$ cat config.mk
export PLATFORM = ihp-sg13g2
export DESIGN_NAME = fifo_wr_arbiter
export DESIGN_NICKNAME = d
export VERILOG_FILES = /design/src/rtl/fifo_wr_arbiter.sv
export SDC_FILE = /design/constraint.sdc
export NUM_CORES = 1
export LEC_CHECK = 0
export ABC_AREA = 1
export BUFFER_PORTS_ARGS = -buffer_cell sg13g2_buf_4
export CAP_MARGIN = 20
export CORE_MARGIN = 24
export CORE_UTILIZATION = 50
export CTS_BUF_LIST = sg13g2_buf_4 sg13g2_buf_8
export DETAILED_ROUTE_END_ITERATION = 10
export PLACE_DENSITY = 0.83
export SYNTH_ARGS = -nofsm -noshare
export SYNTH_HDL_FRONTEND = slang
export SYNTH_SLANG_ARGS = --single-unit
$ cat constraint.sdc
create_clock -name i_clk -period 1.2 [get_ports i_clk]
set_input_delay 0.06 -clock i_clk [delete_from_list [all_inputs] [get_ports i_clk]]
set_output_delay 0.06 -clock i_clk [all_outputs]
set_load 0.03 [all_outputs]
$ cat src/rtl/fifo_wr_arbiter.sv
// Round-robin write arbiter feeding a single FIFO write port.
// Each grant lasts up to MAX_BURST writes and is followed by a one-cycle arbitration bubble.
module fifo_wr_arbiter #(
    parameter int DATA_WIDTH = 8,
    parameter int N_REQ      = 4,
    parameter int MAX_BURST  = 4
) (
    input  logic                        i_clk,
    input  logic                        i_rstn,
    input  logic [N_REQ-1:0]            i_req,
    input  logic [N_REQ*DATA_WIDTH-1:0] i_wdata,
    input  logic                        i_full,
    output logic [N_REQ-1:0]            o_gnt,
    output logic [N_REQ-1:0]            o_ack,
    output logic                        o_wr,
    output logic [DATA_WIDTH-1:0]       o_wdata,
    output logic                        o_busy
);

    localparam int IDX_W = (N_REQ > 1) ? $clog2(N_REQ) : 1;
    localparam int CNT_W = $clog2(MAX_BURST) + 1;

    typedef enum logic {
        S_IDLE,
        S_BURST
    } state_t;

    state_t               state_q, state_d;
    logic [N_REQ-1:0]     gnt_q, gnt_d;
    logic [IDX_W-1:0]     ptr_q, ptr_d;
    logic [IDX_W-1:0]     win_q, win_d;
    logic [CNT_W-1:0]     cnt_q, cnt_d;

    logic [IDX_W-1:0]     pick_idx;
    logic                 pick_vld;
    logic                 gnt_req;
    logic [DATA_WIDTH-1:0] masked_data [N_REQ];

    genvar gi;
    generate
        for (gi = 0; gi < N_REQ; gi++) begin : g_req
            assign o_ack[gi]       = gnt_q[gi] & i_req[gi] & ~i_full;
            assign masked_data[gi] = gnt_q[gi] ? i_wdata[gi*DATA_WIDTH +: DATA_WIDTH] : '0;
        end
    endgenerate

    // Walk offsets from farthest to nearest so the nearest requester after ptr wins.
    always_comb begin
        pick_vld = 1'b0;
        pick_idx = '0;
        for (int i = N_REQ; i >= 1; i--) begin
            if (i_req[(int'(ptr_q) + i) % N_REQ]) begin
                pick_vld = 1'b1;
                pick_idx = IDX_W'((int'(ptr_q) + i) % N_REQ);
            end
        end
    end

    always_comb begin
        o_wdata = '0;
        for (int k = 0; k < N_REQ; k++) begin
            o_wdata = o_wdata | masked_data[k];
        end
    end

    assign o_gnt   = gnt_q;
    assign o_wr    = |o_ack;
    assign o_busy  = (state_q == S_BURST);
    assign gnt_req = |(gnt_q & i_req);

    always_comb begin
        state_d = state_q;
        gnt_d   = gnt_q;
        ptr_d   = ptr_q;
        win_d   = win_q;
        cnt_d   = cnt_q;
        case (state_q)
            S_IDLE: begin
                if (pick_vld) begin
                    state_d = S_BURST;
                    gnt_d   = N_REQ'(1) << pick_idx;
                    win_d   = pick_idx;
                    cnt_d   = '0;
                end
            end
            S_BURST: begin
                if (o_wr) begin
                    cnt_d = cnt_q + CNT_W'(1);
                end
                // A full FIFO only stalls; the burst ends on the last write or a dropped request.
                if (!gnt_req || (o_wr && (cnt_q == CNT_W'(MAX_BURST - 1)))) begin
                    state_d = S_IDLE;
                    gnt_d   = '0;
                    ptr_d   = win_q;
                end
            end
        endcase
    end

    always_ff @(posedge i_clk or negedge i_rstn) begin
        if (!i_rstn) begin
            state_q <= S_IDLE;
            gnt_q   <= '0;
            ptr_q   <= IDX_W'(N_REQ - 1);
            win_q   <= '0;
            cnt_q   <= '0;
        end else begin
            state_q <= state_d;
            gnt_q   <= gnt_d;
            ptr_q   <= ptr_d;
            win_q   <= win_d;
            cnt_q   <= cnt_d;
        end
    end

endmodule
==> summary.md, run 1 <==
| Metric | Value |
|---|---|
| Status | `complete, no violations` |
| Placed cells | `215` |
| Pwr Density | `924 mW/mm^2` |
| Vias | `1246` |
| Port Buffers | `56` |
| Reg2reg path depth | `9` |
| Router iterations before antenna repair | `4` |
| DRC | `0` |
| CP Max Fanout | `8` |
| Post-Syn Nets | `197` |
| Internal power | `1.50 mW` |
| Grt total ovfl | `0` |
| Worst reg-to-reg setup slack | `70 ps` |
| Clock-pin slew on the worst setup and hold paths | `50 ps` |
| Total net switching power | `1.06 mW` |
| Final ANT Viol Nets | `0` |
| Post-synthesis sequential area ratio | `0.304` |
| DR WL/cell | `25.6 um` |
| First-pass GRT wire length | `8.52 mm` |
| Number of global-route vias before repair | `1178` |
| Full die area | `0.0121 mm^2` |
| Startpoint type of the worst setup path | `flip-flop` |
| Clock Root Buffer | `buf_4` |
| Gate power share | `0.583` |
| Tapcells | `0` |
| Final setup vio count | `0` |
| Metal3 global-route usage | `0.0904` |
| Non-Filler Instances | `224` |
| Clk sinks | `12` |
| Peak supply drop | `9.28 mV` |
| Setup Skew | `5.21 ps` |
| CP arrival | `1190 ps` |
| Vias/cell | `5.56` |
| Post-synthesis sequential element count | `12` |
| Switching Share | `0.415` |
| WL final | `5.75 mm` |
| Reg2reg end | `o_gnt[0]` |
| Largest net degree at the start of global routing | `9` |
| Row cnt | `15` |
| 1st-iter DRT viols | `107` |
| Max Buffers Root-to-Sink | `2` |
| CP required | `1250 ps` |
| DP HPWL | `4.88 mm` |
| Clock power share | `0.068` |
| Fraction of layout cells with a size suffix above 1 | `0.415` |
| Post-Synthesis Cell Area | `0.00194 mm^2` |
| GP Congestion | `0.588` |
| Final worst path period need | `1130 ps` |
| Die width | `110 um` |
| CORE AREA | `0.00351 mm^2` |
| All-Layer GR Usage | `0.0656` |
| Worst-margin pin slew | `216 ps` |
| Fin. Hold Viols | `0` |
| TNS Setup | `0 ps` |
| Max-Cap Viols | `0` |
| CTS tree | `built` |
| Initial core utilization | `0.551` |
| Top Usage Layer GRT | `Metal2` |
| Nets@finish | `265` |
| Tcrit/Tclk final | `0.942` |
| Die Ht | `110 um` |
| Metal4 usage | `0.00154` |
| Metal2 Track Usage GR | `0.182` |
| Ports | `57` |
| RR Startpoint | `ptr_q[0]` |
| Avg Cell Area, Syn | `12.3 um^2` |
| Max-fanout violation count | `0` |
| Synth unique cells | `22` |
| Leakage | `70.8 nW` |
| Slew Viols, Final | `0` |
| Slew margin rel. | `0.914` |
| Syn Inst Count | `158` |
| Total CTS buffers | `3` |
| Sequential share of power | `0.349` |
| H-tree levels | `1` |
| Hold Path Class | `input pin to async pin` |
| CP endpoint kind | `flip-flop` |
| Fmax | `885 MHz` |
| CP Class | `flip-flop to flip-flop` |
| Layout overhead on the synthesized area | `43.2%` |
| Latest clock arrival within the worst-skew pair | `170 ps` |
| Post-CTS Hold Buffers | `0` |
| Diode count | `0` |
| Initial antenna violation count | `0` |
| Syn. warnings | `1` |
==> timing repair <==
action,CTS,global route
endpoints found under the setup margin,4,8
pin swaps,0,2
setup buffers,0,6
gates resized for setup,1,6
hold endpoints to repair,0,0
==> per-stage QoR <==
| step | util | power (mW) | cell area (um^2) | hold slack [ps] | worst slack [ps] |
|---|---|---|---|---|---|
| floorplan | - | 1.88 | 1940 | 157 | 55.4 |
| global route | 0.790 | 2.75 | 2770 | 66.0 | -33.1 |
| CTS | 0.768 | 2.45 | 2700 | 70.9 | 3.74 |
| global placement | 0.756 | 2.19 | 2650 | 253 | 77.5 |
| finish | 0.790 | 2.56 | 2770 | 77.3 | 69.6 |
| detailed placement | 0.756 | 2.26 | 2650 | 260 | -10.3 |
==> cells by family after synthesis <==
logic type | Yosys count | share of synthesized area
multiplexers | 1 | 0.00937
flip-flops | 12 | 0.304
XOR/XNOR | 2 | 0.0150
AND/OR/NAND/NOR | 118 | 0.519
AO/OA/AOI/OAI | 10 | 0.0515
buffers and inverters | 15 | 0.101
==> cells in the final DEF, fill, tap and decap left out, types with 2 or more instances in the layout <==
cell / netlist / layout
nand2_1: 61 / 59
buf_4: 0 / 59
nor2_2: 14 / 16
nand2_2: 10 / 12
nor2_1: 13 / 11
dfrbpq_1: 12 / 11
buf_1: 0 / 11
nand4_1: 10 / 10
inv_1: 9 / 9
nand3_1: 4 / 4
o21ai_1: 4 / 4
a21oi_1: 4 / 4
nand2b_1: 2 / 2
nor2b_2: 2 / 2
==> critical path: stages (launching register included) <==
cell,delay [ps]
dfrbpq_2,240
buf_1,110
nand2_2,70
nand2_1,70
nor2_2,50
a21oi_2,140
nor2_2,100
nor2_2,70
nand4_1,100
nand2_1,50
==> layout make-up <==
type,count,area (um^2)
clock buffers,3,43.5
fillers,162,738
inverters,10,56.2
multi-input cells,131,1170
flip-flops and latches,12,590
repair buffers,68,916
==> flip-flops by register name, indices dropped and copies added (netlist names) <==
name / count
ptr_q: 2
win_q: 2
o_busy: 1
o_gnt: 4
cnt_q: 3
==> Yosys cell counts <==
master,instances,area share
o21ai_1,4,0.019
nor2b_2,2,0.013
xor2_1,1,0.0075
a21oi_2,1,0.0075
nor2b_1,1,0.0047
buf_8,4,0.049
nor2_1,13,0.049
nand2_2,10,0.056
nand3_1,4,0.019
nand2_1,61,0.23
nand4_1,10,0.056
xnor2_1,1,0.0075
nor3_1,1,0.0047
inv_1,9,0.025
a21o_1,1,0.0066
dfrbpq_1,12,0.30
nand2b_1,2,0.0094
mux2_1,1,0.0094
a21oi_1,4,0.019
buf_16,1,0.023
inv_2,1,0.0037
nor2_2,14,0.079
==> worst max-delay path by stage <==
stage              from       end  depth (start not counted)
3_5_place_dp   ptr_q[0]  o_gnt[2]                          8
2_1_floorplan  o_gnt[2]  cnt_q[1]                         10
5_1_grt        ptr_q[0]  o_gnt[3]                         10
3_3_place_gp   ptr_q[0]  o_gnt[2]                          8
4_1_cts        ptr_q[0]  o_gnt[2]                          8
6_report       ptr_q[0]  o_gnt[0]                          9
==> power by group through the flow <==
| stage | registers, mW | clock network, mW | logic, mW |
|---|---|---|---|
| 3_3_place_gp | 0.888 | 0 | 1.31 |
| 2_1_floorplan | 0.891 | 0 | 0.986 |
| 6_report | 0.893 | 0.174 | 1.49 |
| 3_5_place_dp | 0.896 | 0 | 1.36 |
| 5_1_grt | 0.914 | 0.196 | 1.64 |
| 4_1_cts | 0.888 | 0.183 | 1.38 |
==> per-layer routing <==
metal   wire length [um]  share of wire
Metal5                 0              0
Metal4               417          0.073
Metal3              2190           0.38
Metal2              3130           0.55
Note: power is estimated with default switching activity, not from simulation.
==> run 2: changes to the inputs <==
--- a/config.mk
+++ b/config.mk
@@ -8,11 +8,14 @@
 export ABC_AREA = 1
 export BUFFER_PORTS_ARGS = -buffer_cell sg13g2_buf_4
 export CAP_MARGIN = 20
+export CELL_PAD_IN_SITES_DETAIL_PLACEMENT = 2
+export CELL_PAD_IN_SITES_GLOBAL_PLACEMENT = 2
+export CORE_ASPECT_RATIO = 0.9
 export CORE_MARGIN = 24
-export CORE_UTILIZATION = 50
+export CORE_UTILIZATION = 27
 export CTS_BUF_LIST = sg13g2_buf_4 sg13g2_buf_8
 export DETAILED_ROUTE_END_ITERATION = 10
-export PLACE_DENSITY = 0.83
+export PLACE_DENSITY_LB_ADDON = 0.1
 export SYNTH_ARGS = -nofsm -noshare
 export SYNTH_HDL_FRONTEND = slang
 export SYNTH_SLANG_ARGS = --single-unit
==> run 2 against run 1 <==
Via count is 1.5% higher. Non-clock buffer count rose by 5. Sequential power fell by 2.2%. Final cell count grew 2.2%. Largest power group unchanged.
==> summary.md, run 2 (synthesis results as in run 1) <==
| Metric | Value |
|---|---|
| Peak supply drop | `8.06 mV (was 9.28 mV)` |
| Tapcells | `0 (unchanged)` |
| 1st-iter DRT viols | `63 (was 107)` |
| Max Buffers Root-to-Sink | `2 (unchanged)` |
| Initial core utilization | `0.288 (was 0.551)` |
| Startpoint type of the worst setup path | `flip-flop (unchanged)` |
| Slew Viols, Final | `0 (unchanged)` |
| Clock-pin slew on the worst setup and hold paths | `50 ps (about the same)` |
| GP Congestion | `0.552 (was 0.588)` |
| Slew margin rel. | `0.933 (was 0.914)` |
| Status | `complete, no violations (unchanged)` |
| Initial antenna violation count | `0 (unchanged)` |
| Vias/cell | `5.52 (was 5.56)` |
| WL final | `6.71 mm (was 5.75 mm)` |
| Fmax | `901 MHz (was 885 MHz)` |
| Post-CTS Hold Buffers | `0 (unchanged)` |
| Die Ht | `128 um (was 110 um)` |
| Total net switching power | `1.07 mW (was 1.06 mW)` |
| Port Buffers | `56 (unchanged)` |
| Setup crit start | `ptr_q[0] (unchanged)` |
| Ports | `57 (unchanged)` |
| Crit-path slowest cell | `dfrbpq_2 (unchanged)` |
| Area after DPL | `0.00270 mm^2 (was 0.00265 mm^2)` |
| Leakage | `256 nW (was 70.8 nW)` |
| Most common cell after layout, fill and taps aside | `nand2_1` |
| Tcrit/Tclk final | `0.925 (was 0.942)` |
| Gate power share | `0.591 (was 0.583)` |
| Internal power | `1.50 mW (about the same)` |
| Row cnt | `20 (was 15)` |
| H-tree levels | `1 (unchanged)` |
| Metal3 WL post-DR | `3.03 mm (was 2.19 mm)` |
| CP Class | `flip-flop to flip-flop (unchanged)` |
| CP required | `1250 ps (about the same)` |
| DR WL/cell | `29.3 um (was 25.6 um)` |
| Diode count | `0 (unchanged)` |
| CP Max Fanout | `5 (was 8)` |
| Max reg flops | `4 (unchanged)` |
| Final hold slack | `102 ps (was 77.3 ps)` |
| Hold Path Class | `input pin to async pin (unchanged)` |
| CP arrival | `1160 ps (was 1190 ps)` |
| RR Startpoint | `ptr_q[0] (unchanged)` |
| Metal2 WL | `3.67 mm (was 3.13 mm)` |
| CORE AREA | `0.00671 mm^2 (was 0.00351 mm^2)` |
| Fraction of layout cells with a size suffix above 1 | `0.397 (was 0.415)` |
| Nets@finish | `270 (was 265)` |
| Final worst path period need | `1110 ps (was 1130 ps)` |
| Fin. Hold Viols | `0 (unchanged)` |
| Clock power share | `0.069 (was 0.068)` |
| Sequential share of power | `0.340 (was 0.349)` |
| Setup Skew | `3.66 ps (was 5.21 ps)` |
| DP HPWL | `5.95 mm (was 4.88 mm)` |
| CP endpoint kind | `flip-flop (unchanged)` |
| Clk sinks | `12 (unchanged)` |
| Max-Cap Viols | `0 (unchanged)` |
| Total CTS buffers | `3 (unchanged)` |
| Full die area | `0.0176 mm^2 (was 0.0121 mm^2)` |
| First-pass GRT wire length | `9.99 mm (was 8.52 mm)` |
| All-Layer GR Usage | `0.0508 (was 0.0656)` |
| Vias | `1265 (was 1246)` |
| Commonest non-fill, non-tap cells in the layout | `nand2_1, buf_4, buf_1, nor2_2, nor2_1 (was nand2_1, buf_4, nor2_2, nand2_2)` |
| Grt total ovfl | `0 (unchanged)` |
| Critical Path, Cell by Cell | `buf_4 > nor2_2 > nor2_2 > nor2_2 > a21oi_2 > nor2_2 > nor2_2 > nand4_1 > nand2_1 (was buf_1 > nand2_2 > nand2_1 > nor2_2 > a21oi_2 > nor2_2 > nor2_2 > nand4_1 > nand2_1)` |
| Router iterations before antenna repair | `5 (was 4)` |
| Final setup vio count | `0 (unchanged)` |
| Switching Share | `0.417 (was 0.415)` |
| Clock Root Buffer | `buf_4 (unchanged)` |
| Routed wl Metal4 | `17 um (was 417 um)` |
| Number of global-route vias before repair | `1351 (was 1178)` |
| Finished Cell Area | `0.00279 mm^2 (was 0.00277 mm^2)` |
| CTS tree | `built (unchanged)` |
| Final core occ | `0.415 (was 0.790)` |
| CP max stage delay | `220 ps (was 240 ps)` |
| Worst-margin pin slew | `168 ps (was 216 ps)` |
| Max-fanout violation count | `0 (unchanged)` |
| Reg2reg path depth | `9 (unchanged)` |
| Most frequent CP cell | `nor2_2 (unchanged)` |
| Fill count | `485 (was 162)` |
| DRC | `0 (unchanged)` |
| Pwr Density | `921 mW/mm^2 (was 924 mW/mm^2)` |
| Worst reg-to-reg setup slack | `90 ps (was 70 ps)` |
| Layout overhead on the synthesized area | `44.0% (was 43.2%)` |
| Largest net degree at the start of global routing | `8 (was 9)` |
| Final ANT Viol Nets | `0 (unchanged)` |
| Die width | `137 um (was 110 um)` |
| Latest clock arrival within the worst-skew pair | `170 ps (about the same)` |
==> run 2: cell types whose count changed in the layout (fill, tap and decap cells not counted) <==
cell / change
buf_1: +4
nor2_1: +2
buf_4: +1
dfrbpq_1: -1
nand2_1: +2
dfrbpq_2: +1
buf_2: +1
buf_8: -1
nand2_2: -2
nor2_2: -2
==> run 2: area by class of cell <==
class                           instances  area (um^2)  area share
Sequential cell                        12          591       0.212
Multi-Input combinational cell        131         1150       0.413
Clock buffer                            3         43.5      0.0156
Timing Repair Buffer                   73          945       0.339
Inverter                               10         56.2      0.0202
==> run 2: power groups by stage <==
stage          clock network, mW  registers, mW  logic (mW)
6_report                   0.178          0.873        1.52
2_1_floorplan                  0          0.891       0.986
3_3_place_gp                   0          0.877        1.41
3_5_place_dp                   0          0.887        1.46
5_1_grt                    0.197          0.890        1.69
4_1_cts                    0.182          0.882        1.48
==> run 2: worst max-delay path, delay by kind of cell, from the launching register on <==
family	cells	cell delay, ps
simple gates	7	530
compound gates	1	130
buf+inv	1	120
flops	1	220
==> run 2: final timing paths <==
path	endpoint
max	o_gnt[0]
min	ptr_q[1]
max reg2reg	o_gnt[0]
min reg2reg	ptr_q[1]
max in group asynchronous	o_gnt[2]
min in group i_clk	cnt_q[2]
==> run 2: per-layer routing <==
layer / up-vias / part of all wire / GRT usage
Metal3: 4 / 0.45 / 0.0819
Metal1: 658 / - / -
Metal4: 0 / 0.0025 / 0
Metal2: 603 / 0.55 / 0.127
Metal5: - / 0 / 0
==> run 2: through the flow <==
stage / setup TNS [ps] / worst slack (ps) / total power [mW] / std cells
6_report: 0 / 90.0 / 2.57 / 229
5_1_grt: -39.6 / -20.1 / 2.77 / 229
3_3_place_gp: 0 / 86.6 / 2.29 / 221
3_5_place_dp: 0 / 6.73 / 2.35 / 221
2_1_floorplan: 0 / 55.4 / 1.88 / 158
4_1_cts: 0 / 53.0 / 2.54 / 224
==> run 2: repair_timing <==
item	4_1_cts	5_1_grt
pin swaps	0	2
resized for setup	1	2
setup buffers	0	5
setup endpoints to repair	2	5
==> run 3: changes to the inputs <==
--- a/config.mk
+++ b/config.mk
@@ -11,7 +11,6 @@
 export CELL_PAD_IN_SITES_DETAIL_PLACEMENT = 2
 export CELL_PAD_IN_SITES_GLOBAL_PLACEMENT = 2
 export CORE_ASPECT_RATIO = 0.9
-export CORE_MARGIN = 24
 export CORE_UTILIZATION = 27
 export CTS_BUF_LIST = sg13g2_buf_4 sg13g2_buf_8
 export DETAILED_ROUTE_END_ITERATION = 10
==> run 3 against run 2 <==
Final cell count fell by 0.44%. Maximum frequency decreased by 4.6%. Final area increased by 0.65%. Clock skew fell by 3.3 ps. First-iteration DRC count is 22% higher. Sequential power shrank 0.8%. Largest cell class unchanged. Highest routed layer unchanged.
==> summary.md, run 3 (synthesis results as in run 1) <==
| Metric | Value |
|---|---|
| Status | `complete, no violations (unchanged)` |
| Reg2reg path depth | `10 (was 9)` |
| Nets@finish | `269 (was 270)` |
| GP Congestion | `0.511 (was 0.552)` |
| Largest net degree at the start of global routing | `9 (was 8)` |
| Vias/cell | `5.40 (was 5.52)` |
| Tcrit/Tclk final | `0.969 (was 0.925)` |
| All-Layer GR Usage | `0.0580 (was 0.0508)` |
| Die Ht | `115 um (was 128 um)` |
| Pwr Total | `2.62 mW (was 2.57 mW)` |
| Fin. Hold Viols | `0 (unchanged)` |
| Crit-path slowest cell | `dfrbpq_2 (unchanged)` |
| Fraction of layout cells with a size suffix above 1 | `0.399 (was 0.397)` |
| Final worst path period need | `1160 ps (was 1110 ps)` |
| CP Max Fanout | `6 (was 5)` |
| DP HPWL | `5.35 mm (was 5.95 mm)` |
| CTS tree | `built (unchanged)` |
| Commonest non-fill, non-tap cells in the layout | `nand2_1, buf_4, nor2_2, buf_1, nor2_1 (was nand2_1, buf_4, buf_1, nor2_2, nor2_1)` |
| Largest delay share family, worst path | `simple AND/OR/NAND/NOR gates (unchanged)` |
| Most common cell after layout, fill and taps aside | `nand2_1 (unchanged)` |
| DRC | `0 (unchanged)` |
| Grt total ovfl | `0 (unchanged)` |
| Layout overhead on the synthesized area | `45.0% (was 44.0%)` |
| Final ANT Viol Nets | `0 (unchanged)` |
| Final setup vio count | `0 (unchanged)` |
| FF/Latch Area | `590 um^2 (was 591 um^2)` |
| Ports | `57 (unchanged)` |
| Number of global-route vias before repair | `1389 (was 1351)` |
| CORE AREA | `0.00671 mm^2 (unchanged)` |
| Worst reg-to-reg setup slack | `40 ps (was 90 ps)` |
| CP endpoint kind | `flip-flop (unchanged)` |
| Setup crit start | `ptr_q[0] (unchanged)` |
| Non-Filler Instances | `228 (was 229)` |
| Initial antenna violation count | `0 (unchanged)` |
| Max reg flops | `4 (unchanged)` |
| First-pass GRT wire length | `9.41 mm (was 9.99 mm)` |
| Internal power | `1.53 mW (was 1.50 mW)` |
| Die width | `124 um (was 137 um)` |
| Max-Cap Viols | `0 (unchanged)` |
| Vias | `1232 (was 1265)` |
| Buf+Inv Stages, Crit Path | `1 (unchanged)` |
| Worst-margin pin slew | `220 ps (was 168 ps)` |
| Fmax | `860 MHz (was 901 MHz)` |
| Fill count | `481 (was 485)` |
| Leakage | `258 nW (was 256 nW)` |
| Diode count | `0 (unchanged)` |
| WL final | `6.18 mm (was 6.71 mm)` |
| H-tree levels | `1 (unchanged)` |
| Slew Viols, Final | `0 (unchanged)` |
| RR Startpoint | `ptr_q[0] (unchanged)` |
| Slew margin rel. | `0.912 (was 0.933)` |
| Port Buffers | `56 (unchanged)` |
| Critical Path, Cell by Cell | `inv_2 > nor2_1 > nor2_2 > nand2b_1 > nand2_1 > nand2_2 > nand3_1 > nand2_2 > nand3_1 > nand2_1 (was buf_4 > nor2_2 > nor2_2 > nor2_2 > a21oi_2 > nor2_2 > nor2_2 > nand4_1 > nand2_1)` |
| CP Class | `flip-flop to flip-flop (unchanged)` |
| CP arrival | `1210 ps (was 1160 ps)` |
| Gate power share | `0.604 (was 0.591)` |
| 1st-iter DRT viols | `77 (was 63)` |
| CP max stage delay | `220 ps (about the same)` |
| Hold Path Class | `input pin to async pin (unchanged)` |
| DR WL/cell | `27.1 um (was 29.3 um)` |
| Sequential share of power | `0.331 (was 0.340)` |
| Max-fanout violation count | `0 (unchanged)` |
| Clk sinks | `12 (unchanged)` |
| Pwr Density | `933 mW/mm^2 (was 921 mW/mm^2)` |
| Reg2reg end | `o_gnt[3] (was o_gnt[0])` |
| Finished Cell Area | `0.00281 mm^2 (was 0.00279 mm^2)` |
| Setup Skew | `0.396 ps (was 3.66 ps)` |
| Peak supply drop | `13.9 mV (was 8.06 mV)` |
| Initial core utilization | `0.288 (unchanged)` |
| Tapcells | `0 (unchanged)` |
| Total CTS buffers | `3 (unchanged)` |
| Area after DPL | `0.00269 mm^2 (was 0.00270 mm^2)` |
| Max Buffers Root-to-Sink | `2 (unchanged)` |
| Router iterations before antenna repair | `4 (was 5)` |
| Placed cells | `220 (was 221)` |
| Clock power share | `0.065 (was 0.069)` |
| Clock Root Buffer | `buf_4 (unchanged)` |
| Multi-input logic area | `0.00116 mm^2 (was 0.00115 mm^2)` |
| Total net switching power | `1.09 mW (was 1.07 mW)` |
| Latest clock arrival within the worst-skew pair | `170 ps (about the same)` |
| Row cnt | `20 (unchanged)` |
| Startpoint type of the worst setup path | `flip-flop (unchanged)` |
| Final core occ | `0.418 (was 0.415)` |
| Clock-pin slew on the worst setup and hold paths | `40 ps (was 50 ps)` |
| CP required | `1250 ps (about the same)` |
| Switching Share | `0.416 (was 0.417)` |
| Full die area | `0.0143 mm^2 (was 0.0176 mm^2)` |
run 3: worst register-to-register path: stages, from the launching register on:
cell      delay, ps
dfrbpq_2        220
inv_2            70
nor2_1          110
nor2_2           70
nand2b_1         60
nand2_1          60
nand2_2          50
nand3_1         150
nand2_2          90
nand3_1         100
nand2_1          60
run 3: metal layers:
layer	vias to the layer above	routed length (um)	track usage
Metal1	651	-	-
Metal2	569	3310	0.138
Metal3	12	2820	0.0987
Metal4	0	56	0
Metal5	-	0	0
run 3: worst max path at each step:
stage               slack [ps]       end  cells past startpoint
CTS                          4  o_gnt[1]                     10
detailed placement          20  o_gnt[1]                     10
floorplan                   60  cnt_q[1]                     10
global route               -70  o_gnt[3]                     10
global placement            50  o_gnt[3]                     10
finish                      40  o_gnt[3]                     10
run 3: through the flow:
step | TNS [ps] | hold WS (ps) | setup WS (ps)
2_1_floorplan | 0 | 157 | 55.4
3_3_place_gp | 0 | 256 | 49.8
3_5_place_dp | 0 | 259 | 23.3
4_1_cts | 0 | 77.9 | 3.62
5_1_grt | -147 | 71.2 | -69.6
6_report | 0 | 81.6 | 36.9
run 3: layout make-up:
type                       instances  area share
multi-input combinational        131       0.412
timing repair buffer              72       0.343
sequential                        12       0.210
clock buffer                       3      0.0155
inverter                          10      0.0200
run 3: repair_timing:
action	CTS	global route
resized for setup	0	4
hold buffers	0	0
setup endpoints to repair	0	7
setup buffers	0	5
run 3: power by group through the flow:
| stage | Sequential (mW) | Combinational, mW | Clock (mW) |
|---|---|---|---|
| final | 0.866 | 1.58 | 0.171 |
| after global routing | 0.877 | 1.76 | 0.194 |
| after CTS | 0.864 | 1.47 | 0.178 |
| after detailed placement | 0.871 | 1.46 | 0 |
| after global placement | 0.866 | 1.41 | 0 |
| after floorplan | 0.891 | 0.986 | 0 |
